--- config.mk ---
export PLATFORM = asap7
export DESIGN_NAME = real_add_arb
export DESIGN_NICKNAME = d
export VERILOG_FILES = /design/src/rtl/real_arb_pkg.sv /design/src/rtl/rr_arbiter.sv /design/src/rtl/real_add_arb.sv
export SDC_FILE = /design/constraint.sdc
export NUM_CORES = 1
export LEC_CHECK = 0
export BUFFER_PORTS_ARGS = -buffer_cell BUFx4_ASAP7_75t_R
export CORE_MARGIN = 1
export CORE_UTILIZATION = 53
export CORNER = WC
export DETAILED_ROUTE_END_ITERATION = 10
export PLACE_DENSITY = 0.83
export SLEW_MARGIN = 0
export SYNTH_ARGS = -nofsm -noshare
export SYNTH_HDL_FRONTEND = slang
export SYNTH_HIERARCHICAL = 1
export SYNTH_MINIMUM_KEEP_SIZE = 0
export SYNTH_SLANG_ARGS = --single-unit
--- constraint.sdc ---
# times in ps, capacitances in fF
create_clock -name clk -period 1050 [get_ports clk]
set_input_delay 210 -clock clk [delete_from_list [all_inputs] [get_ports clk]]
set_output_delay 210 -clock clk [all_outputs]
set_load 0.5 [all_outputs]
--- src/rtl/real_arb_pkg.sv ---
// Shared helpers for real_add_arb: id sizing, fixed-point align/add/clip and
// the sticky limit of the clip counter.
package real_arb_pkg;

  localparam logic [15:0] SAT_COUNT_MAX = 16'hFFFF;

  typedef struct packed {
    logic signed [63:0] val;
    logic               sat;
  } clip_t;

  function automatic int id_width(input int n);
    return (n > 1) ? $clog2(n) : 1;
  endfunction

  // Positive exponent difference is an exact left shift; negative one floors.
  function automatic logic signed [63:0] align(input logic signed [63:0] x,
                                               input int x_exp, input int c_exp);
    int sh;
    sh = x_exp - c_exp;
    if (sh >= 0) return x <<< sh;
    else return x >>> (-sh);
  endfunction

  // Operands arrive already sign-extended from their own widths to 64 bits.
  function automatic clip_t add_align_clip(input logic signed [63:0] a, input int a_exp,
                                           input logic signed [63:0] b, input int b_exp,
                                           input int c_width, input int c_exp);
    logic signed [63:0] sum;
    logic signed [63:0] lim;
    clip_t r;
    sum   = align(a, a_exp, c_exp) + align(b, b_exp, c_exp);
    lim   = 64'sd1 <<< (c_width - 1);
    r.val = sum;
    r.sat = 1'b0;
    if (sum > lim - 64'sd1) begin
      r.val = lim - 64'sd1;
      r.sat = 1'b1;
    end else if (sum < -lim) begin
      r.val = -lim;
      r.sat = 1'b1;
    end
    return r;
  endfunction

endpackage

--- src/rtl/rr_arbiter.sv ---
// Round-robin grant: lowest requesting index at or after ptr, ptr moves past
// the winner. No grant is issued while en is low.
module rr_arbiter
  import real_arb_pkg::*;
#(
  parameter int N_REQ = 4
) (
  input  logic                          clk,
  input  logic                          rst,
  input  logic                          en,
  input  logic [N_REQ-1:0]              req,
  output logic [N_REQ-1:0]              grant,
  output logic [id_width(N_REQ)-1:0]    grant_id
);

  localparam int ID_W = id_width(N_REQ);

  logic [ID_W-1:0] ptr;
  logic            found;
  int              idx;

  always_comb begin
    grant    = '0;
    grant_id = '0;
    found    = 1'b0;
    idx      = 0;
    if (en) begin
      for (int k = 0; k < N_REQ; k++) begin
        idx = (int'(ptr) + k) % N_REQ;
        if (!found && req[idx]) begin
          found      = 1'b1;
          grant[idx] = 1'b1;
          grant_id   = ID_W'(idx);
        end
      end
    end
  end

  always_ff @(posedge clk) begin
    if (rst) begin
      ptr <= '0;
    end else if (found) begin
      ptr <= ID_W'((int'(grant_id) + 1) % N_REQ);
    end
  end

endmodule

--- src/rtl/real_add_arb.sv ---
// N requesters share one fixed-point adder: round-robin grant into S1,
// aligned and clipped sum registered in S2 with ready/valid backpressure.
module real_add_arb
  import real_arb_pkg::*;
#(
  parameter int N_REQ   = 4,
  parameter int A_WIDTH = 16,
  parameter int A_EXP   = -8,
  parameter int B_WIDTH = 17,
  parameter int B_EXP   = -9,
  parameter int C_WIDTH = 18,
  parameter int C_EXP   = -10
) (
  input  logic                          clk,
  input  logic                          rst,
  input  logic [N_REQ-1:0]              req_valid,
  output logic [N_REQ-1:0]              req_ready,
  input  logic [N_REQ*A_WIDTH-1:0]      req_a,
  input  logic [N_REQ*B_WIDTH-1:0]      req_b,
  output logic                          out_valid,
  input  logic                          out_ready,
  output logic [C_WIDTH-1:0]            out_c,
  output logic [id_width(N_REQ)-1:0]    out_id,
  output logic                          out_sat,
  output logic [15:0]                   sat_count,
  output logic                          busy
);

  localparam int ID_W = id_width(N_REQ);

  logic                      s1_valid;
  logic signed [A_WIDTH-1:0] s1_a;
  logic signed [B_WIDTH-1:0] s1_b;
  logic [ID_W-1:0]           s1_id;
  logic                      s2_load;
  logic                      s1_adv;
  logic [N_REQ-1:0]          grant;
  logic [ID_W-1:0]           grant_id;
  logic [A_WIDTH-1:0]        sel_a;
  logic [B_WIDTH-1:0]        sel_b;
  clip_t                     res;

  assign s2_load   = !out_valid || out_ready;
  assign s1_adv    = !s1_valid || s2_load;
  assign req_ready = grant;
  assign busy      = s1_valid || out_valid;

  rr_arbiter #(.N_REQ(N_REQ)) u_arb (
    .clk      (clk),
    .rst      (rst),
    .en       (s1_adv && !rst),
    .req      (req_valid),
    .grant    (grant),
    .grant_id (grant_id)
  );

  always_comb begin
    sel_a = '0;
    sel_b = '0;
    for (int i = 0; i < N_REQ; i++) begin
      if (grant[i]) begin
        sel_a = req_a[i*A_WIDTH +: A_WIDTH];
        sel_b = req_b[i*B_WIDTH +: B_WIDTH];
      end
    end
  end

  assign res = add_align_clip(64'(s1_a), A_EXP, 64'(s1_b), B_EXP, C_WIDTH, C_EXP);

  always_ff @(posedge clk) begin
    if (rst) begin
      s1_valid <= 1'b0;
      s1_a     <= '0;
      s1_b     <= '0;
      s1_id    <= '0;
    end else if (s1_adv) begin
      s1_valid <= |grant;
      s1_a     <= sel_a;
      s1_b     <= sel_b;
      s1_id    <= grant_id;
    end
  end

  // Payload only updates on a real entry so a bubble leaves the last result visible.
  always_ff @(posedge clk) begin
    if (rst) begin
      out_valid <= 1'b0;
      out_c     <= '0;
      out_id    <= '0;
      out_sat   <= 1'b0;
    end else if (s2_load) begin
      out_valid <= s1_valid;
      if (s1_valid) begin
        out_c   <= C_WIDTH'(res.val);
        out_id  <= s1_id;
        out_sat <= res.sat;
      end
    end
  end

  always_ff @(posedge clk) begin
    if (rst) begin
      sat_count <= '0;
    end else if (out_valid && out_ready && out_sat && sat_count != SAT_COUNT_MAX) begin
      sat_count <= sat_count + 16'd1;
    end
  end

endmodule

# [Word level (Yosys, flattened, before mapping)]
# Cells that the tools add are included.
[totals] elab_cells=108 reg_bits=76
[classes] n_lt_le_gt_ge=10 add_sub_neg=6 reduce_logical=25 bitwise_logic=6 muxes=50 eq_ne=1
[ops] op="2-to-1 mux 17 bit" n=4
[ops] op="2-to-1 mux 16 bit" n=4
[ops] op="2-to-1 mux 19 bit" n=2
[ops] op="2-to-1 mux 4 bit" n=8
[ops] op="adder 18 x 18 -> 19 bit" n=1
[ops] op="> comparator 19 x 18 -> 1 bit, second input constant" n=1
[ops] op="< comparator 19 x 18 -> 1 bit, second input constant" n=1
[ops] op="2-to-1 mux 1 bit" n=19
[ops] op="adder 16 x 1 -> 16 bit, second input constant" n=1
[ops] op="inequality test 16 bit, second input constant" n=1
[ops] op="< comparator 3 x 4 -> 1 bit, second input constant" n=3
[ops] op="OR 4 bit" n=3
[ops] op="logical AND 1 bit" n=11
[ops] op="2-to-1 mux 2 bit" n=5
[ops] op="greater-or-equal comparator 3 x 1 -> 1 bit, second input constant" n=3
[ops] op="binary-select mux 1 bit (select 2 bit)" n=4
[ops] op="demux 1 bit (select 2 bit)" n=4
[ops] op="zero test 1 bit" n=6
[ops] op="OR reduction 2 bit" n=3
[ops] op="adder 2 x 1 -> 2 bit, second input constant" n=2
[ops] op="adder 2 bit, second input constant" n=2
[ops] op="OR reduction 4 bit" n=1
[ops] op="bitwise AND 1 bit, first input constant" n=3
[ops] op="logical OR 1 bit" n=3
[ops] op="3 further kinds" n=3

# [Logic depth before layout (Yosys ltp)]
# Gate-level depths: netlist of the first run.
[logic_depth] word_depth=21 ltp_mapped=14 ltp_nobuf=13

# [Modules after synthesis]
# Netlist of the first run, hierarchy kept.
[by_module_without_submodules] module="real_add_arb" seq_area_each_um2=21.578 cells_each=566 instances=1 area_each_um2=69.984
[by_module_without_submodules] module="rr_arbiter" seq_area_each_um2=0.583 cells_each=38 instances=1 area_each_um2=4.272

# [Worst setup path after synthesis of the first run]
# No wires, ideal clock.
[synth_path] path_type="register to register" from="register s1_b[3]" to="register out_c[6]" synth_period_minus_slack_ps=869.3 arrival_ps=839.3 setup_slack_ps=180.7 stages_incl_launch_ff=15 setup_ps=30.0 path_cell_list="DFFHQNx1 -> OA211x2 -> OR4x1 -> AO221x1 -> AO21x1 -> AO21x1 -> AND4x1 -> OR3x1 -> FAx1 -> NAND2x1 -> OR3x1 -> BUFx2 -> OA21x2 -> OA21x2 -> NOR2x1"
[synth_via] elab_chain_cells=4
[synth_lines] item="start: declaration" line_no="real_add_arb.sv:33" source="logic signed [B_WIDTH-1:0] s1_b;"
[synth_lines] item="start signal: assignment" line_no="real_add_arb.sv:79" source="s1_b <= sel_b;"
[synth_lines] item="adder 18 x 18 -> 19 bit *" line_no="real_arb_pkg.sv:32" source="sum = align(a, a_exp, c_exp) + align(b, b_exp, c_exp);"
[synth_lines] item="< comparator 19 x 18 -> 1 bit" line_no="real_arb_pkg.sv:39" source="end else if (sum < -lim) begin"
[synth_lines] item="2-to-1 mux 19 bit" line_no="real_arb_pkg.sv:39"
[synth_lines] item="2-to-1 mux 19 bit *" line_no="real_arb_pkg.sv:36" source="if (sum > lim - 64'sd1) begin"
[synth_lines] item="end signal: assignment" line_no="real_add_arb.sv:94" source="out_c <= C_WIDTH'(res.val);"
[synth_lines] item="end: declaration" line_no="real_add_arb.sv:22" source="output logic [C_WIDTH-1:0] out_c,"
# Mark *: on every way between the ends. The rest lies on a longest branch, timed or not.
# A chain may end at the register's enable or synchronous reset.

# [Worst setup path in the final report of the first run]
[layout_path] from="register s1_b[3]" to="register out_c[10]"
# Same word-level chain as after synthesis.

==> impl_metrics.env, run 1 <==
export IMPL_ys_top_cells_by_area="DFFHQNx1, AO21x1, OA211x2, AO221x1, NOR2x1"
export IMPL_grt_pass1_wl_um=2709
export IMPL_dpl_instance_area_um2=92.25
export IMPL_synth_top_area_share=0.2984
export IMPL_fin_skew_ps=6.169
export IMPL_cts_buffers=9
export IMPL_start_util=0.5433
export IMPL_hp_class="reg -> reg"
export IMPL_ys_ff_latch=76
export IMPL_grt_overflow=0
export IMPL_holdWs_ps=83.95
export IMPL_netlist_area_um2=74.26
export IMPL_vias=6092
export IMPL_tightest_slew_ps=261.3
export IMPL_path_cells="OA211x2 -> OR4x1 -> AO221x1 -> AO21x1 -> AO21x1 -> AND4x1 -> OR3x1 -> FAx1 -> NAND2x1 -> OR3x1 -> OAI21x1 -> AO21x1 -> AND2x2"
export IMPL_rrSetupSlack_ps=93
export IMPL_cts_setup_buffers=0
export IMPL_ys_warnings_count=33
export IMPL_cts_path_max_buffers=2
export IMPL_fp_dieH_um=13.84
export IMPL_core_area_um2=136.7
export IMPL_cts_tree="built"
export IMPL_avgRoutedWirePerCell_um=1.971
export IMPL_maxSlewHeadroom=0.1835
export IMPL_avgSynthCellArea_um2=0.1229
export IMPL_fin_crit_ps=957.0
export IMPL_root_buffer="BUFx4"
export IMPL_slowest_stage="FAx1"
export IMPL_routed_wl_um=1671
export IMPL_hold_violations=0
export IMPL_cp_slowest_stage_delay_ps=177
export IMPL_synth_main_ff_cell="DFFHQNx1"
export IMPL_die_area_um2=191.4
export IMPL_crit_path_frequent_cell="AO21x1"
export IMPL_chipWidth_um=13.84
export IMPL_grtUsageTotal=0.1078
export IMPL_ys_seq_area_frac=0.2984
export IMPL_cp_start_kind="flop"
export IMPL_cts_sinks=76
export IMPL_drv_cap=0
export IMPL_nFillCells=716
export IMPL_end_kind="flop"
export IMPL_yosysTopAreaCell="DFFHQNx1"
export IMPL_fmax_mhz=1045
export IMPL_cp_max_fo=11
export IMPL_power_density_mw_per_mm2=2151
export IMPL_drv_slew=0
export IMPL_htree_levels=3
export IMPL_rsz0062_at_grt="no"
export IMPL_cp_arrival_ps=1044
export IMPL_first_pass_iters=5
export IMPL_place_gp_congestion=0.5780
export IMPL_power_leakage_nw=1284
export IMPL_clk_latency_ps=92
export IMPL_finalSetupViolations=0
export IMPL_drc=0
export IMPL_post_route_period_util=0.9115
export IMPL_setup_tns_ps=0
export IMPL_post_cts_resized=0
export IMPL_worstSetupPathType="reg -> reg"
export IMPL_vdd_ir_drop_max_uv=871.0
export IMPL_drive_above_1_share=0.4698
export IMPL_syn_num_nets=745
export IMPL_port_buffers=181
export IMPL_synth_cell_type_count=41
export IMPL_row_count=43
export IMPL_status="finished, final reports clean"
export IMPL_postCtsHoldBufs=0
export IMPL_nets=898
export IMPL_area_growth_pct=26.60
export IMPL_ys_async_sr_fraction=0
export IMPL_io_pins=182
export IMPL_grt_pass1_vias=5816
export IMPL_initialDrtViolationCount=197
export IMPL_antennaDiodeCount=0
export IMPL_dp_hpwl_um=1404
export IMPL_grt_max_degree=38
export IMPL_drtAntennaViolNets=0
export IMPL_synth_cells=604
export IMPL_clk_pin_slew_ps=35
export IMPL_critPathRequiredTime_ps=1137
export IMPL_design_area_um2=94.01
export IMPL_via_per_inst=7.184
export IMPL_final_util=0.6879
## metrics by stage
step	std cells	power [mW]	worst slack [ps]
2_1_floorplan	604	0.1402	180.7
3_3_place_gp	832	0.1592	140.1
6_report	848	0.2022	92.95
5_1_grt	848	0.2089	55.70
4_1_cts	848	0.2026	104.4
3_5_place_dp	832	0.1603	110.6
## cell type report
| type | count | area (um^2) | share of cell area |
|---|---|---|---|
| Sequential cell | 76 | 22.16 | 0.2357 |
| Timing Repair Buffer | 187 | 18.91 | 0.2011 |
| Clock inverter | 2 | 0.1750 | 0.001861 |
| Multi-Input combinational cell | 422 | 45.97 | 0.4890 |
| Inverter | 61 | 2.697 | 0.02869 |
| Clock buffer | 14 | 1.589 | 0.01690 |
| Tap cell | 86 | 2.508 | 0.02667 |
## cells in the final DEF, fill, tap and decap left out, types with 3 or more instances in the layout
master | netlist | routed
OAI21x1 | 15 | 15
AND3x1 | 18 | 18
OR2x2 | 16 | 16
OA31x2 | 3 | 3
OAI22x1 | 5 | 5
INVx1 | 60 | 60
AOI211x1 | 4 | 4
XOR2x2 | 13 | 13
OR4x1 | 7 | 7
OA21x2 | 20 | 20
XNOR2x2 | 13 | 13
NAND2x1 | 23 | 23
AO221x1 | 33 | 33
BUFx2 | 43 | 8
OA211x2 | 50 | 50
AOI21x1 | 6 | 6
AO21x1 | 85 | 85
DFFHQNx1 | 76 | 76
MAJx2 | 11 | 11
AND2x2 | 16 | 16
AND4x1 | 3 | 3
BUFx4 | 0 | 190
OR3x1 | 13 | 13
NOR2x1 | 46 | 46
## registers in the layout, summed over array words and instances, names as in the netlist, 2 cells and up
signal	count
out_c	18
s1_b	17
s1_a	16
sat_count	16
out_id	2
s1_id	2
u_arb/ptr	2
## metal layers
| layer | routed length [um] | GRT usage |
|---|---|---|
| M4 | 256 | 0.07194 |
| M5 | 67 | 0.03657 |
| M2 | 624 | 0.2340 |
| M6 | 0 | 0 |
| M3 | 723 | 0.1910 |
| M7 | 0 | 0 |
## worst max-delay path, delay by kind of cell, from the launching register on
| kind | cells | cell delay [ps] |
|---|---|---|
| simple gates | 6 | 369 |
| compound gates | 6 | 286 |
| flops | 1 | 117 |
| fa+ha+maj | 1 | 177 |
## power by group
part           internal (mW)  switching, mW  total, mW
Sequential            0.0771        0.00723     0.0846
Clock                 0.0218         0.0226     0.0445
Combinational         0.0445         0.0275     0.0731
Total                  0.144         0.0574      0.202
## cell usage after synthesis (all sizes together) (4+ instances only)
cell	n
AO21	85
DFFHQN	76
INV	61
OA211	50
NOR2	46
BUF	45
AO221	33
NAND2	23
OA21	20
AND3	19
AND2	18
OR2	18
OAI21	15
OR3	15
XNOR2	14
XOR2	13
MAJ	11
OR4	9
AOI21	6
OAI22	5
AOI211	4
## worst paths after layout
kind / from / to / cells after the start
hold reg to reg: sat_count[15]$_SDFFE_PP0P_ / sat_count[15]$_SDFFE_PP0P_ / 1
hold / removal: sat_count[15]$_SDFFE_PP0P_ / sat_count[15]$_SDFFE_PP0P_ / 1
setup reg to reg: s1_b[3]$_SDFFE_PP0P_ / out_c[10]$_SDFFE_PP0P_ / 13
setup / recovery: s1_b[3]$_SDFFE_PP0P_ / out_c[10]$_SDFFE_PP0P_ / 13
## logic make-up after synthesis
| family | share of synthesized area |
|---|---|
| buffers and inverters | 0.08247 |
| DFF | 0.2984 |
| xor gates and xnor gates | 0.05851 |
| adders and majority gates | 0.02494 |
| and+or+nand+nor | 0.1932 |
| AOI/OAI and AO/OA | 0.3424 |
Power figures use the tool's default switching activity.
==> run 2, diff against run 1 <==
Settings changed: CORE_UTILIZATION 53 to 54, CTS_BUF_LIST from default to BUFx8_ASAP7_75t_R, PLACE_DENSITY 0.83 to 0.84.
==> run 2 against run 1 <==
  * Power up 3.6%
  * Register-to-register slack better by 7 ps
  * Sequential power up 0.5%
  * Cell count unchanged
  * Maximum frequency up 0.79%
  * Combinational power about the same
  * Critical path depth unchanged
  * Sequential share of layout area down 0.11 points
  * Routed wire length up 0.90%
  * Largest cell class unchanged
  * Largest power group unchanged
==> impl_metrics.env, run 2 (synthesized netlist as in run 1, its figures left out) <==
export IMPL_critPathBufInv=0
export IMPL_root_buffer="BUFx8"
export IMPL_grt_pass1_wl_um=2717
export IMPL_grt_overflow=0
export IMPL_rsz0062_at_grt="no"
export IMPL_hp_class="reg -> reg"
export IMPL_worstSetupPathType="reg -> reg"
export IMPL_cts_path_max_buffers=2
export IMPL_drc=0
export IMPL_maxSlewHeadroom=0.1709
export IMPL_vdd_ir_drop_max_uv=1067
export IMPL_via_per_inst=7.144
export IMPL_routed_wl_um=1686
export IMPL_post_route_period_util=0.9044
export IMPL_cp_slowest_stage_delay_ps=176
export IMPL_place_gp_congestion=0.5803
export IMPL_antennaDiodeCount=0
export IMPL_final_common_cell="BUFx4"
export IMPL_htree_levels=3
export IMPL_initialDrtViolationCount=217
export IMPL_grtUsageTotal=0.1088
export IMPL_status="finished, final reports clean"
export IMPL_post_cts_resized=0
export IMPL_cp_max_fo=11
export IMPL_multi_input_area_um2=45.97
export IMPL_rrSetupSlack_ps=100
export IMPL_final_util=0.6976
export IMPL_drv_slew=0
export IMPL_critPathRequiredTime_ps=1117
export IMPL_chipWidth_um=13.73
export IMPL_vias=6058
export IMPL_critPathTopFamily="simple AND/OR/NAND/NOR gates"
export IMPL_clk_latency_ps=77
export IMPL_top_register="out_c"
export IMPL_nFillCells=706
export IMPL_core_area_um2=135.4
export IMPL_clk_pin_slew_ps=24
export IMPL_area_growth_pct=27.21
export IMPL_nets=898
export IMPL_row_count=43
export IMPL_postCtsHoldBufs=0
export IMPL_regArea_um2=22.16
export IMPL_cts_sinks=76
export IMPL_avgRoutedWirePerCell_um=1.988
export IMPL_grt_util_m2=0.2404
export IMPL_use_m3=0.1875
export IMPL_gr_max_usage_layer="M2"
export IMPL_layout_common_cells="BUFx4, AO21x1, DFFHQNx1"
export IMPL_dp_hpwl_um=1401
export IMPL_cts_tree="built"
export IMPL_setup_tns_ps=0
export IMPL_power_leakage_nw=1294
export IMPL_cp_start_kind="flop"
export IMPL_fin_crit_ps=949.6
export IMPL_finalSetupViolations=0
export IMPL_io_pins=182
export IMPL_grt_util_m4=0.06972
export IMPL_grt_max_degree=38
export IMPL_drive_above_1_share=0.4698
export IMPL_drv_cap=0
export IMPL_port_buffers=181
export IMPL_top_regs="out_c: 18 flops, s1_b: 17 flops"
export IMPL_end_kind="flop"
export IMPL_hold_violations=0
export IMPL_first_pass_iters=4
export IMPL_fp_dieH_um=13.73
export IMPL_fin_skew_ps=4.474
export IMPL_drtAntennaViolNets=0
export IMPL_fmax_mhz=1053
export IMPL_tightest_slew_ps=265.3
export IMPL_cts_buffers=9
export IMPL_largest_reg_flops=18
export IMPL_start_util=0.5483
export IMPL_cp_arrival_ps=1017
export IMPL_die_area_um2=188.4
export IMPL_grt_pass1_vias=5778
export IMPL_power_density_mw_per_mm2=2218
export IMPL_cts_setup_buffers=0
export IMPL_path_cells="OA211x2 -> OR4x1 -> AO221x1 -> AO21x1 -> AO21x1 -> AND4x1 -> OR3x1 -> FAx1 -> NAND2x1 -> OR3x1 -> OA21x2 -> OA21x2 -> NOR2x1"
export IMPL_slowest_stage="FAx1"
## run 2: power breakdown
group | switching [mW] | leakage (nW) | internal, mW
Sequential | 0.00721 | 201 | 0.0776
Combinational | 0.0274 | 1050 | 0.0445
Clock | 0.0243 | 40.1 | 0.0272
## run 2: cell type report
class	count	area share
tap	86	0.02655
inverter	61	0.02855
clock inverter	6	0.004939
multi-input combinational	422	0.4866
timing repair buffer	187	0.2002
clock buffer	10	0.01852
sequential	76	0.2346
## run 2: worst paths after layout
kind                            cells after the start                          to                        from
worst min register to register                      1  sat_count[15]$_SDFFE_PP0P_  sat_count[15]$_SDFFE_PP0P_
worst max register to register                     13       out_c[6]$_SDFFE_PP0P_        s1_b[3]$_SDFFE_PP0P_
worst min-delay path                                1  sat_count[15]$_SDFFE_PP0P_  sat_count[15]$_SDFFE_PP0P_
worst max-delay path                               13       out_c[6]$_SDFFE_PP0P_        s1_b[3]$_SDFFE_PP0P_
## run 2: routing by layer
metal / routed length, um / vias to the layer above
M6: 0 / 0
M1: - / 2453
M7: 0 / -
M5: 78 / 0
M2: 620 / 3085
M3: 711 / 449
M4: 275 / 71
## run 2: stage by stage
step / total power [mW] / hold WS [ps] / setup slack, ps / instances / instance area (um^2)
after detailed placement: 0.1603 / 85.54 / 109.5 / 832 / 92.25
after global placement: 0.1592 / 83.19 / 137.6 / 832 / 92.25
final: 0.2096 / 85.11 / 100.4 / 848 / 94.46
after global routing: 0.2163 / 90.51 / 57.52 / 848 / 94.46
after CTS: 0.2103 / 85.81 / 102.1 / 848 / 94.46
after floorplan: 0.1402 / 80.76 / 180.7 / 604 / 74.26
## run 2: worst reg2reg max path: stages (launching register included)
cell	delay (ps)
DFFHQNx1	111
OA211x2	69
OR4x1	70
AO221x1	54
AO21x1	37
AO21x1	49
AND4x1	35
OR3x1	51
FAx1	176
NAND2x1	76
OR3x1	107
OA21x2	58
OA21x2	33
NOR2x1	14
